===== config.mk =====
export PLATFORM = ihp-sg13g2
export DESIGN_NAME = sat_accum
export DESIGN_NICKNAME = d
export VERILOG_FILES = /design/src/rtl/sat_accum_pkg.sv /design/src/rtl/sat_add.sv /design/src/rtl/sat_accum.sv
export SDC_FILE = /design/constraint.sdc
export NUM_CORES = 1
export LEC_CHECK = 0
export BUFFER_PORTS_ARGS = -buffer_cell sg13g2_buf_2
export CORE_MARGIN = 20
export CORE_UTILIZATION = 55
export DETAILED_ROUTE_END_ITERATION = 8
export PLACE_DENSITY = 0.91
export SETUP_SLACK_MARGIN = 0.4
export SKIP_CTS_REPAIR_TIMING = 1
export SYNTH_ARGS = -nofsm -noshare
export SYNTH_HDL_FRONTEND = slang
export SYNTH_SLANG_ARGS = --single-unit

===== constraint.sdc =====
create_clock -name clk_i -period 1.7 [get_ports clk_i]
set_input_delay 0.17 -clock clk_i [delete_from_list [all_inputs] [get_ports clk_i]]
set_output_delay 0.17 -clock clk_i [all_outputs]
set_load 0.05 [all_outputs]

===== src/rtl/sat_accum_pkg.sv =====
// Shared types and saturation limits for the sat_accum lane accumulator.
package sat_accum_pkg;

  typedef enum logic [1:0] {IDLE, ACC, OUT} state_t;

  function automatic logic signed [63:0] sat_max(input int unsigned w);
    return (64'sd1 <<< (w - 1)) - 64'sd1;
  endfunction

  function automatic logic signed [63:0] sat_min(input int unsigned w);
    return -(64'sd1 <<< (w - 1));
  endfunction

endpackage


===== src/rtl/sat_add.sv =====
// Combinational saturating add: OUTW-bit signed accumulator plus sign-extended INW-bit sample.
module sat_add
  import sat_accum_pkg::*;
#(
  parameter int INW  = 8,
  parameter int OUTW = 16
) (
  input  logic signed [OUTW-1:0] a,
  input  logic signed [INW-1:0]  b,
  output logic signed [OUTW-1:0] y,
  output logic                   clamp
);

  localparam logic signed [OUTW:0] HI = (OUTW + 1)'(sat_max(OUTW));
  localparam logic signed [OUTW:0] LO = (OUTW + 1)'(sat_min(OUTW));

  logic signed [OUTW:0] sum;

  // One extra bit holds the exact sum of two in-range operands.
  assign sum = $signed({a[OUTW-1], a}) + $signed({{(OUTW + 1 - INW){b[INW-1]}}, b});

  function automatic logic signed [OUTW-1:0] clamp_to_out(input logic signed [OUTW:0] s);
    if (s > HI) return HI[OUTW-1:0];
    if (s < LO) return LO[OUTW-1:0];
    return s[OUTW-1:0];
  endfunction

  assign y     = clamp_to_out(sum);
  assign clamp = (sum > HI) || (sum < LO);

endmodule


===== src/rtl/sat_accum.sv =====
// Multi-lane saturating frame accumulator with valid/ready result handshake.
// Define SAT_ACCUM_FLAG_EN to add the sticky per-lane sat_flag_o output.
module sat_accum
  import sat_accum_pkg::*;
#(
  parameter int NUM_CH = 4,
  parameter int DATAW  = 8,
  parameter int ACCW   = 16,
  parameter int LENW   = 8
) (
  input  logic                     clk_i,
  input  logic                     rst_i,
  input  logic                     clear_i,
  input  logic [LENW-1:0]          len_i,
  input  logic                     in_valid_i,
  output logic                     in_ready_o,
  input  logic [NUM_CH*DATAW-1:0]  in_data_i,
  output logic                     out_valid_o,
  input  logic                     out_ready_i,
  output logic [NUM_CH*ACCW-1:0]   out_data_o
`ifdef SAT_ACCUM_FLAG_EN
  ,
  output logic [NUM_CH-1:0]        sat_flag_o
`endif
);

  if (ACCW < DATAW) begin : g_width_check
    $fatal(1, "sat_accum: ACCW must be >= DATAW");
  end

  state_t                  state;
  logic [LENW-1:0]         cnt;
  logic [LENW-1:0]         len_q;
  logic [LENW-1:0]         len_first;
  logic signed [ACCW-1:0]  acc  [NUM_CH];
  logic signed [ACCW-1:0]  a_op [NUM_CH];
  logic signed [ACCW-1:0]  sum  [NUM_CH];
  logic [NUM_CH-1:0]       clamp;
  logic                    accept;
  logic                    last;

  assign in_ready_o = (state != OUT);
  assign accept     = in_valid_i & in_ready_o;
  assign len_first  = (len_i == '0) ? LENW'(1) : len_i;

  always_comb begin
    last = 1'b0;
    if (state == IDLE) last = (len_first == LENW'(1));
    else               last = ((cnt + LENW'(1)) == len_q);
  end

  // The first beat of a frame adds onto zero, so load and accumulate share one adder.
  for (genvar c = 0; c < NUM_CH; c++) begin : g_lane
    assign a_op[c] = (state == IDLE) ? '0 : acc[c];
    sat_add #(.INW(DATAW), .OUTW(ACCW)) u_add (
      .a     (a_op[c]),
      .b     (in_data_i[c*DATAW +: DATAW]),
      .y     (sum[c]),
      .clamp (clamp[c])
    );
  end

  always_ff @(posedge clk_i) begin
    if (rst_i || clear_i) begin
      state       <= IDLE;
      cnt         <= '0;
      out_valid_o <= 1'b0;
      out_data_o  <= '0;
      for (int c = 0; c < NUM_CH; c++) acc[c] <= '0;
`ifdef SAT_ACCUM_FLAG_EN
      sat_flag_o  <= '0;
`endif
      if (rst_i) len_q <= '0;
    end else begin
      case (state)
        IDLE, ACC: begin
          if (accept) begin
            for (int c = 0; c < NUM_CH; c++) acc[c] <= sum[c];
            if (state == IDLE) begin
              len_q <= len_first;
              cnt   <= LENW'(1);
`ifdef SAT_ACCUM_FLAG_EN
              sat_flag_o <= clamp;
`endif
            end else begin
              cnt <= cnt + LENW'(1);
`ifdef SAT_ACCUM_FLAG_EN
              sat_flag_o <= sat_flag_o | clamp;
`endif
            end
            if (last) begin
              state       <= OUT;
              out_valid_o <= 1'b1;
              for (int c = 0; c < NUM_CH; c++) out_data_o[c*ACCW +: ACCW] <= sum[c];
            end else begin
              state <= ACC;
            end
          end
        end
        OUT: begin
          if (out_ready_i) begin
            out_valid_o <= 1'b0;
            state       <= IDLE;
          end
        end
        default: state <= IDLE;
      endcase
    end
  end

`ifndef SAT_ACCUM_FLAG_EN
  logic unused_clamp;
  assign unused_clamp = ^clamp;
`endif

endmodule


# Yosys cells after proc, flatten, opt, wreduce, memory -nomap -nowiden
# Memory sizes are Yosys's and may differ from the RTL's.
# Cells that the tools add are included.
# op_classes
n_bitwise	5
eq_ne	9
n_mux	58
add_sub_neg	5
reduce_logical	13
magnitude_cmp	8
# op_table
operator	n
$mux 16	24
$add 16x8->17	4
$gt 17x16->1 const B	4
$lt 17x16->1 const B	4
$mux 8	7
$mux 1	22
$ne 2x2->1 const B	5
$add 8x1->8 const B	1
$eq 8x1->1 const B	1
$eq 8x8->1	1
$logic_not 8->1	1
$reduce_and 4->1	2
$reduce_bool 2->1	4
$mux 2	3
$or 1x1->1	4
$pmux 2 s2	1
$reduce_and 2->1	2
$reduce_and 3->1	1
$eq 2x1->1 const B	1
$eq 2x2->1 const B	1
$logic_not 2->1	1
$pmux 1 s2	1
$reduce_or 2->1	1
$and 1x1->1	1
$logic_or 1x1->1	1
# totals
reg_bits	83
inputBits	45
output_inout_bits	66
n_memories	1
wordCells	104
ramBits	64
# memory_table
memory	depth	word_bits	rd	rd_clocked_by_memory_dff	write_ports	line	text
acc	4	16	4	0	4	sat_accum.sv:35	logic signed [ACCW-1:0] acc [NUM_CH];

# Depth between registers and ports, before layout
# Gate-level depths: netlist of the first run.
# depth
word_depth	9
ltp_mapped	13
mapped_depth_nobuf	9

# By module
# A second synthesis of the first run with hierarchy kept.
# unflattened
cells_unflattened	1334
area_unflattened_um2	19260.9
# modules_own_cells
module	seq_area_each_um2	area_per_inst_um2	instances	cells_each
sat_accum	7201.4	13631.4	1	783
sat_add (g_lane[0].u_add ...)	0.0	1433.2	3	140
sat_add (g_lane[3].u_add)	0.0	1329.8	1	131

# Worst setup path before layout of the first run
# OpenSTA, ideal clock, no wires.
# synth_timing
kind	register to register
from	mem acc[1][0]
to	mem acc[1][14]
setup_time_ps	138
path_buffers	2
setup_slack_ps	-22
period_less_slack_ps	1722
t_required_ps	1562
arrival_ps	1583
stages_incl_launch_ff	11
cell_sequence	dfrbpq_1 -> a21o_2 -> a221oi_1 -> or4_1 -> buf_4 -> a221oi_1 -> nand3_1 -> and4_1 -> buf_8 -> or3_1 -> a221oi_1
# synth_rtl
element	line
start: declaration	sat_accum.sv:35

==> run metrics, run 1 <==
Area Growth Syn to Fin=37.1%; Worst Setup EP=out_data_o[22]; Clk Latency, worst-skew pair=about 0.38 ns; Seq/Total Area, Yosys=between 30% and 40%; die area=51500 µm²; register bit total from synthesis=147; Mapped Area=19200 µm²; crit-path cells=a21o_2, a221oi_1, buf_2, buf_2, nor4_2, buf_1, nor4_1, nor4_1, xnor2_1, o21ai_1, nor2_1, nor3_2; Tapcells=0; top_reg_cell synth=dfrbpq_1; Initial DRC Count=between 1000 and 1500; switching pwr=roughly 2.0 mW; die span in y=227 µm; Setup-failing EPs final=90; fin crit share=109%; All-Layer GR Usage=11.7%; effective utilization at floorplan=56.8%; Clock Sinks=~150; Synth area leaders=dfrbpq_1 37%, o21ai_1 8.1%, a21oi_1 7.7%; Max-Cap Viols=0; Ports=~110; yosys warns=1; clock tree from TritonCTS=built; final hold vios=0; placed cells=between 1500 and 2000; CP max stage cell=nor4_1; Worst setup EP type=flip-flop; worst path bufs/invs=3; GR Overflow Total=0; CP Launch Type=flip-flop; nets@finish=approximately 2000; first-pass GRT wire length=72600 µm; Pre-antenna DRT Iters=4; min cycle time layout=approximately 1.9 ns; Filler cells=1326; worst reg-to-reg path cell count=12; Req. time, crit path=slightly below 2 ns; Netlist cell types=36; core area=33900 µm²; Worst setup startpoint=acc[1][0]; r2r startpoint=acc[1][0]; routed vias/inst=6.53; largest net degree at the start of global routing=17; share of layout cells above drive strength 1=about a quarter; vias in the first global route=~11000; fin cells=1951; ANT cells=0; Stages on worst setup path=12; Peak VDD IR=12.0 mV; CTS Buf Count=49; top achievable clock speed=roughly 540 MHz; sw frac=between 20% and 30%; Routed WL=between 50000 and 60000 µm; worst min-delay path class=in2reg; pwr dens=approximately 380 nW/µm²; setup ws final=-0.157 ns; crit path max fanout=3; leak pwr=696 nW; Yosys top cell area share=a little under two fifths; Hold Crit Start=out_ready_i; part of the power in combinational logic=under 10%; Final Slew Violations=0; Largest delay share family, worst path=simple AND/OR/NAND/NOR gates; Setup Skew=roughly 0.0088 ns; Max-Slew Margin vs Limit=a little under nine tenths; Worst Tran Pin Value=0.369 ns; Final ANT Viol Nets=0; CTS H-tree lvls=5; CTS clk-pin slew, worst paths=about 0.030 ns; Max clock buf depth=3; WL per Instance=approximately 27 µm; RSZ-0062 raised after global routing=yes; antenna violations before repair=0; status=finished, violations left; port buffer count=between 100 and 150; Crit path arrival time=2.09 ns; count leader, synth=o21ai_1; FP Rows=between 40 and 50; wire length on Metal2=roughly 27000 µm; Die W=between 200 and 250 µm; WL Metal3=~20000 µm; kind of critical path=reg2reg; Crit path largest cell delay=between 0.2 and 0.25 ns; Vias=roughly 13000; clock share of power=between 40% and 50%; sequential fraction of design power=about half; clk root buf=buf_8; largest area contributor in the netlist=dfrbpq_1; Reg2Reg Capture Point=out_data_o[22]; Residual DRC=0; most common library cells after synthesis=172 x o21ai_1, 163 x a21oi_1, 157 x nor2_1; GPL Wtd Cong=roughly 0.54; max-fanout violation count=1; cell count after synthesis=~1400; synthesized area per cell=around 13 µm²; violated checks=fanout limit, setup timing; Metal4 wire length=5870 µm; r2r setup slk=-0.16 ns; Pint=7.99 mW; DP HPWL=between 30000 and 40000 µm; Post-Place Setup Slack=-0.136 ns
## layout by cell type (no fill, tap or decap), types with 16 or more instances in the layout
cell type / instances
buf_8: 62
buf_16: 32
nand3_1: 63
nand2_1: 100
nor2_2: 30
a21oi_1: 99
nand2b_1: 18
a21o_1: 24
dfrbpq_2: 19
nand2_2: 20
inv_1: 62
nor4_1: 16
buf_2: 171
nor3_2: 28
dfrbpq_1: 128
and2_1: 23
nor2_1: 131
buf_1: 216
xnor2_1: 56
a221oi_1: 36
a21oi_2: 65
nand4_1: 20
o21ai_1: 172
tiehi: 147
a22oi_1: 28
xor2_1: 18
nor3_1: 46
## power by group through the flow
| stage | Combinational, mW | Sequential [mW] | Clock [mW] |
|---|---|---|---|
| floorplan | 0.613 | 4.85 | 0 |
| global placement | 0.774 | 4.88 | 0 |
| detailed placement | 0.807 | 4.89 | 0 |
| CTS | 0.816 | 4.85 | 4.12 |
| global route | 1.07 | 4.86 | 4.33 |
| finish | 0.989 | 4.85 | 4.16 |
## metal layers
metal / vias to the layer above / part of all wire [%] / GRT usage (%)
Metal1: 6002 / - / -
Metal2: 5772 / 50 / 30.2
Metal3: 937 / 39 / 17.2
Metal4: 27 / 11 / 0.736
Metal5: - / 0.33 / 0
## final cells by class
| class | count | area, µm² | share of cell area [%] |
|---|---|---|---|
| Clock inverter | 13 | 70.8 | 0.268 |
| Timing Repair Buffer | 446 | 4760 | 18.0 |
| Clock buffer | 51 | 1520 | 5.76 |
| Sequential cell | 147 | 7240 | 27.4 |
| Tie cell | 147 | 1070 | 4.05 |
| Inverter | 59 | 383 | 1.45 |
| Multi-Input combinational cell | 1088 | 11300 | 43.0 |
## state kept, by name, indices dropped and copies added (netlist names)
register / flops
acc: 64
cnt: 8
len_q: 8
out_data_o: 64
out_valid_o: 1
state: 2
## worst reg2reg max path: stages, from the launching register on
cell,delay (ns)
dfrbpq_2,0.19
a21o_2,0.11
a221oi_1,0.08
buf_2,0.12
buf_2,0.10
nor4_2,0.18
buf_1,0.14
nor4_1,0.06
nor4_1,0.24
xnor2_1,0.16
o21ai_1,0.17
nor2_1,0.08
nor3_2,0.08
## how the worst min path moves through the flow
| stage | endpoint | depth (start not counted) |
|---|---|---|
| global placement | out_data_o[21] | 2 |
| floorplan | acc[2][15] | 2 |
| finish | state[1] | 4 |
| CTS | len_q[3] | 3 |
| detailed placement | out_data_o[14] | 2 |
| global route | state[1] | 4 |
## through the flow
| stage | hold slack (ns) | power, mW | TNS [ns] | util [%] | cell area, µm² |
|---|---|---|---|---|---|
| final | 0.0409 | 10.0 | -5.91 | 77.8 | 26400 |
| after floorplan | 0.277 | 5.46 | 0 | - | 21100 |
| after global routing | 0.0370 | 10.3 | -16.73 | 77.8 | 26400 |
| after global placement | 0.285 | 5.66 | -0.640 | 65.9 | 22300 |
| after detailed placement | 0.292 | 5.69 | -4.50 | 65.9 | 22300 |
| after CTS | -0.0181 | 9.79 | -4.12 | 70.6 | 23900 |
## cell families (layout without fill, tap and decap cells)
logic type	after synthesis	in the layout	synth area share, %
flops	147	147	37.4
compound gates	426	426	21.9
other cells	1	147	0.0377
simple gates	576	576	26.2
xor+xnor	74	74	5.58
mux	12	12	1.13
buf+inv	206	569	7.71
Power figures use the tool's default switching activity.
==> inputs of run 2 (changes only) <==
- CORE_UTILIZATION: 55 -> 56
- CTS_BUF_LIST: not set -> sg13g2_buf_8
- GPL_ROUTABILITY_DRIVEN: not set -> 0
- GPL_TIMING_DRIVEN: not set -> 0
- PLACE_DENSITY: 0.91 -> 0.92
==> run 2 against run 1 <==
Compared with the run above:
- the run still ends with fanout limit, setup timing unresolved
- register-to-register slack got worse by 0.28 ns
- final area rose by 8.0%
- first-iteration DRC count rose by 87%
- worst hold slack improved by 0.014 ns
==> run metrics, run 2 (synthesized netlist as in run 1, its figures left out) <==
clock share of power=35.7% (was 41.6%); CTS Buf Count=49 (unchanged); vias in the first global route=11600 (was 11400); Pint=7.45 mW (was 7.99 mW); Ports=111 (unchanged); final hold vios=0 (unchanged); RSZ-0062 raised after global routing=yes (unchanged); Final Slew Violations=0 (unchanged); Worst setup EP type=flip-flop (unchanged); Final TNS setup=-35.22 ns (was -5.91 ns); nets@finish=2050 (was 1983); Max clock buf depth=3 (unchanged); Peak VDD IR=7.03 mV (was 12.0 mV); Regs by FF count=acc: 64 flops, out_data_o: 64 flops (unchanged); CP Launch Type=flip-flop (unchanged); Pre-antenna DRT Iters=5 (was 4); r2r setup slk=-0.43 ns (was -0.16 ns); CTS H-tree lvls=5 (unchanged); sw frac=22.5% (was 20.1%); FP Rows=48 (unchanged); sequential fraction of design power=50.2% (was 48.5%); Clock Sinks=147 (unchanged); min cycle time layout=2.13 ns (was 1.86 ns); status=finished, violations left (unchanged); Vias=15100 (was 12700); Crit path arrival time=2.31 ns (was 2.09 ns); Setup-failing EPs final=130 (was 90); pwr dens=338 nW/µm² (was 379 nW/µm²); part of the power in combinational logic=14.1% (was 9.9%); die span in y=225 µm (was 227 µm); effective utilization at floorplan=57.4% (was 56.8%); worst path bufs/invs=7 (was 3); clk root buf=buf_8 (unchanged); Max-Cap Viols=0 (unchanged); Final ANT Viol Nets=0 (unchanged); core area=33500 µm² (was 33900 µm²); Largest delay share family, worst path=buffers and inverters (was simple AND/OR/NAND/NOR gates); All-Layer GR Usage=14.0% (was 11.7%); port buffer count=98 (was 110); kind of critical path=reg2reg (unchanged); Filler cells=972 (was 1326); Routed WL=75900 µm (was 53100 µm); Max-Slew Margin vs Limit=81.8% (was 85.3%); Tapcells=0 (unchanged); die area=50800 µm² (was 51500 µm²); fin crit share=126% (was 109%); commonest non-fill, non-tap cells in the layout=247 x buf_1, 172 x o21ai_1, 147 x tiehi (was 216 x buf_1, 172 x o21ai_1, 171 x buf_2); violated checks=fanout limit, setup timing (unchanged); crit-path cells=buf_8, or2_1, buf_8, nor2_2, or4_1, buf_8, a221oi_1, buf_2, nand3_1, and4_1, buf_8, buf_16, buf_8, a221oi_1, o21ai_1, a21oi_1 (was a21o_2, a221oi_1, buf_2, buf_2, nor4_2, buf_1, nor4_1, nor4_1, xnor2_1, o21ai_1, nor2_1, nor3_2); Final Power=9.61 mW (was 10.0 mW); Crit path largest cell delay=0.25 ns (was 0.24 ns); Initial DRC Count=2166 (was 1157); Worst Tran Pin Value=0.457 ns (was 0.369 ns); commonest non-fill, non-tap cell in the layout=buf_1 (unchanged); GR Overflow Total=0 (unchanged); largest net degree at the start of global routing=17 (unchanged); CP max stage cell=or4_1 (was nor4_1); routed vias/inst=7.47 (was 6.53); Residual DRC=0 (unchanged); crit path max fanout=7 (was 3); clock tree from TritonCTS=built (unchanged); leak pwr=637 nW (was 696 nW); first-pass GRT wire length=82000 µm (was 72600 µm); DP HPWL=42600 µm (was 35500 µm); Final Util=84.9% (was 77.8%); worst min-delay path class=in2reg (unchanged); top achievable clock speed=469 MHz (was 539 MHz); Multi-input gate area=11500 µm² (was 11300 µm²); switching pwr=2.16 mW (was 2.01 mW); FF/Latch Area=7220 µm² (was 7240 µm²); Area Growth Syn to Fin=48.1% (was 37.1%); setup ws final=-0.434 ns (was -0.157 ns); WL per Instance=37.6 µm (was 27.2 µm); Req. time, crit path=1.88 ns (was 1.93 ns); Die W=225 µm (was 227 µm); max-fanout violation count=1 (unchanged); Setup Skew=0.0119 ns (was 0.00881 ns); ANT cells=0 (unchanged); Clk Latency, worst-skew pair=0.32 ns (was 0.38 ns); CP most frequent cell=buf_8; share of layout cells above drive strength 1=26.1% (was 24.0%); CTS clk-pin slew, worst paths=0.03 ns (about the same); antenna violations before repair=0 (unchanged)
-- run 2: cell count changes in the layout (fill, tap and decap cells not counted), sizes merged --
cell         change
buf             +72
dlygate4sd3      -7
inv              +1
-- run 2: worst paths after layout --
path	to	from	cells after the start
setup / recovery	acc[1][10]	state[1]	16
hold reg to reg	out_data_o[48]	out_data_o[48]	2
hold / removal	len_q[6]	len_i[6]	3
setup reg to reg	acc[1][10]	state[1]	16
-- run 2: worst reg2reg max path, delay by kind of cell (launching register included) --
family / cells / stage delay, ns
simple gates: 5 / 0.63
buf+inv: 7 / 0.65
flops: 1 / 0.20
compound gates: 4 / 0.51
-- run 2: power by group through the flow --
| stage | clock network, mW | registers [mW] | logic, mW |
|---|---|---|---|
| after floorplan | 0 | 4.85 | 0.613 |
| after global placement | 0 | 4.85 | 0.826 |
| after detailed placement | 0 | 4.86 | 0.905 |
| after CTS | 3.31 | 4.82 | 0.915 |
| after global routing | 3.57 | 4.83 | 1.41 |
| final | 3.43 | 4.82 | 1.36 |
-- run 2: stage by stage --
stage                     instances  cell area (µm²)  hold WS (ns)  setup slack, ns
after detailed placement       1765            22600         0.292            -1.51
after global placement         1686            22000         0.287           -0.279
final                          2017            28500        0.0548           -0.434
after floorplan                1588            21100         0.277          0.00198
after CTS                      1828            23800        0.0390            -1.53
after global routing           2017            28500        0.0296           -0.471
-- run 2: cell type report --
type	instances	share of cell area (%)
buffer	147	8.16
clock buffer	49	4.06
clock inverter	14	0.268
inverter	59	1.29
multi-input combinational	1088	40.4
sequential	147	25.4
tie	147	3.75
timing repair buffer	366	16.7
-- run 2: layer usage --
metal,part of all wire (%),wire [µm],track usage [%],vias to the layer above
Metal5,1.5,1140,0.190,-
Metal4,22,16800,1.88,172
Metal3,36,27600,21.6,1953
Metal2,40,30400,33.7,6807
Metal1,-,-,-,6126
==> inputs of run 3 (changes only) <==
- CORE_UTILIZATION: 56 -> 60
- CTS_BUF_LIST: sg13g2_buf_8 -> not set
- HOLD_SLACK_MARGIN: not set -> 0.03
- PLACE_DENSITY: 0.92 -> 0.94
- clock period: 1.7 -> 2.4 ns (I/O delays scaled with it)
==> run 3 against run 2 <==
Compared with the run above:
- the flow finishes with violations (fanout limit)
- clock power fell by 15%
- total power fell by 26%
- via count fell by 9.4%
- highest routed layer unchanged
- critical path type unchanged
- cell count fell by 6.5%
- first-iteration DRC count fell by 22%
- wire length fell by 17%
- utilization fell by 5.0 points
==> run metrics, run 3 (synthesized netlist as in run 1, its figures left out) <==
Routed WL=62700 µm (was 75900 µm); max-fanout violation count=1 (unchanged); Max-Cap Viols=0 (unchanged); effective utilization at floorplan=62.0% (was 57.4%); Hold Crit Endpoint=len_q[7] (was len_q[6]); worst path bufs/invs=4 (was 7); die area=48000 µm² (was 50800 µm²); Crit path largest cell delay=0.32 ns (was 0.25 ns); WL per Instance=33.2 µm (was 37.6 µm); first-pass GRT wire length=82900 µm (was 82000 µm); Hold Path Stages=3 (unchanged); worst min-delay path class=in2reg (unchanged); routed vias/inst=7.24 (was 7.47); core area=31000 µm² (was 33500 µm²); largest net degree at the start of global routing=17 (unchanged); Post-Place Setup Slack=-1.05 ns (was -1.51 ns); Vias=13600 (was 15100); sw frac=20.5% (was 22.5%); part of the power in combinational logic=10.5% (was 14.1%); Metal4 wire length=12300 µm (was 16800 µm); Hold Crit Start=len_i[7] (was len_i[6]); Worst setup EP type=flip-flop (unchanged); leak pwr=598 nW (was 637 nW); kind of critical path=reg2reg (unchanged); status=finished, violations left (unchanged); violated checks=fanout limit (was fanout limit, setup timing); Setup-failing EPs final=0 (was 130); crit-path cells=a21o_2, a221oi_1, or4_1, buf_8, buf_1, a221oi_1, buf_2, a221oi_1, buf_2, nor2_1, nor2_1, o21ai_1, a221oi_1 (was buf_8, or2_1, buf_8, nor2_2, or4_1, buf_8, a221oi_1, buf_2, nand3_1, and4_1, buf_8, buf_16, buf_8, a221oi_1, o21ai_1, a21oi_1); All-Layer GR Usage=15.0% (was 14.0%); switching pwr=1.45 mW (was 2.16 mW); Max clock buf depth=3 (unchanged); FP Rows=46 (was 48); Ports=111 (unchanged); Final Util=79.9% (was 84.9%); CTS clk-pin slew, worst paths=0.03 ns (about the same); Reg2Reg Capture Point=acc[1][11] (was acc[1][10]); Final Slew Violations=0 (unchanged); pwr dens=286 nW/µm² (was 338 nW/µm²); Setup Skew=0.0139 ns (was 0.0119 ns); setup ws final=0.231 ns (was -0.434 ns); Crit path arrival time=2.40 ns (was 2.31 ns); commonest non-fill, non-tap cell in the layout=buf_1 (unchanged); clk root buf=buf_8 (unchanged); placed cells=1765 (unchanged); min cycle time layout=2.17 ns (was 2.13 ns); Residual DRC=0 (unchanged); Initial DRC Count=1680 (was 2166); DP HPWL=42600 µm (about the same); sequential fraction of design power=48.2% (was 50.2%); clock tree from TritonCTS=built (unchanged); Largest delay share family, worst path=compound AO/OA/AOI/OAI gates (was buffers and inverters); Pint=5.64 mW (was 7.45 mW); CP max stage cell=a221oi_1 (was or4_1); r2r setup slk=0.23 ns (was -0.43 ns); r2r startpoint=acc[1][0] (was state[1]); Clk Latency, worst-skew pair=0.38 ns (was 0.32 ns); Area Growth Syn to Fin=29.0% (was 48.1%); top achievable clock speed=461 MHz (was 469 MHz); nets@finish=1919 (was 2050); Peak VDD IR=8.15 mV (was 7.03 mV); CTS H-tree lvls=5 (unchanged); ANT cells=0 (unchanged); commonest non-fill, non-tap cells in the layout=196 x buf_1, 172 x o21ai_1, 150 x a21oi_1 (was 247 x buf_1, 172 x o21ai_1, 147 x tiehi); worst reg-to-reg path cell count=13 (was 16); share of layout cells above drive strength 1=15.5% (was 26.1%); CP Launch Type=flip-flop (unchanged); Regs by FF count=acc: 64 flops, out_data_o: 64 flops (unchanged); final hold vios=0 (unchanged); CTS Buf Count=49 (unchanged); placed cell area=21800 µm² (was 22600 µm²); WL Metal3=23700 µm (was 27600 µm); Pre-antenna DRT Iters=6 (was 5); Clock Sinks=147 (unchanged); Worst Tran Pin Value=0.421 ns (was 0.457 ns); Highest Signal Layer=Metal5 (unchanged); wire length on Metal2=25700 µm (was 30400 µm); GR Overflow Total=0 (unchanged); die span in y=219 µm (was 225 µm); Req. time, crit path=2.63 ns (was 1.88 ns); port buffer count=98 (unchanged); Min Hold Slack=0.0675 ns (was 0.0548 ns); RSZ-0062 raised after global routing=yes (unchanged); CP most frequent cell=a221oi_1 (was buf_8); Final Power=7.09 mW (was 9.61 mW); Tapcells=0 (unchanged); clock share of power=41.3% (was 35.7%); crit path max fanout=5 (was 7); antenna violations before repair=0 (unchanged); Max-Slew Margin vs Limit=83.2% (was 81.8%); final instance area=24800 µm² (was 28500 µm²); fin crit share=90.4% (was 126%); Final ANT Viol Nets=0 (unchanged); vias in the first global route=11600 (about the same); fin cells=1885 (was 2017); Final TNS setup=0 ns (was -35.22 ns); Worst setup startpoint=acc[1][0] (was state[1]); Die W=219 µm (was 225 µm)
-- run 3: changes by cell type in the layout (fill, tap and decap cells not counted), sizes merged --
cell,previous run,this run
buf,562,431
inv,73,72
-- run 3: worst max path at each step --
stage                     depth (start not counted)              to  slack (ns)
after floorplan                                  10      acc[1][14]        0.65
after global placement                           11  out_data_o[50]        0.07
after detailed placement                         18      acc[1][14]       -1.05
after CTS                                        17        len_q[0]       -1.05
after global routing                             11      acc[1][14]        0.21
final                                            13      acc[1][11]        0.23
-- run 3: worst reg2reg max path: stages, from the launching register on --
cell and delay (ns):
dfrbpq_2 0.21, a21o_2 0.16, a221oi_1 0.32, or4_1 0.22, buf_8 0.08, buf_1 0.08, a221oi_1 0.10, buf_2 0.14
a221oi_1 0.17, buf_2 0.14, nor2_1 0.05, nor2_1 0.08, o21ai_1 0.13, a221oi_1 0.14
-- run 3: routing by layer --
metal	GRT usage [%]	up-vias
Metal2	36.8	5997
Metal5	0.174	-
Metal4	3.06	133
Metal1	-	5868
Metal3	22.1	1641
-- run 3: cell type report --
cell class	count	area, µm²
Buffer	147	1430
Clock buffer	49	1500
Clock inverter	13	70.8
Fill cell	1148	6230
Inverter	59	343
Multi-Input combinational cell	1088	10700
Sequential cell	147	7210
Tie cell	147	1070
Timing Repair Buffer	235	2450
-- run 3: power groups by stage --
stage | sequential, mW | clock, mW | combinational, mW
6_report | 3.41 | 2.93 | 0.743
5_1_grt | 3.42 | 3.05 | 0.786
4_1_cts | 3.41 | 2.89 | 0.616
3_5_place_dp | 3.44 | 0 | 0.608
3_3_place_gp | 3.44 | 0 | 0.551
2_1_floorplan | 3.43 | 0 | 0.405
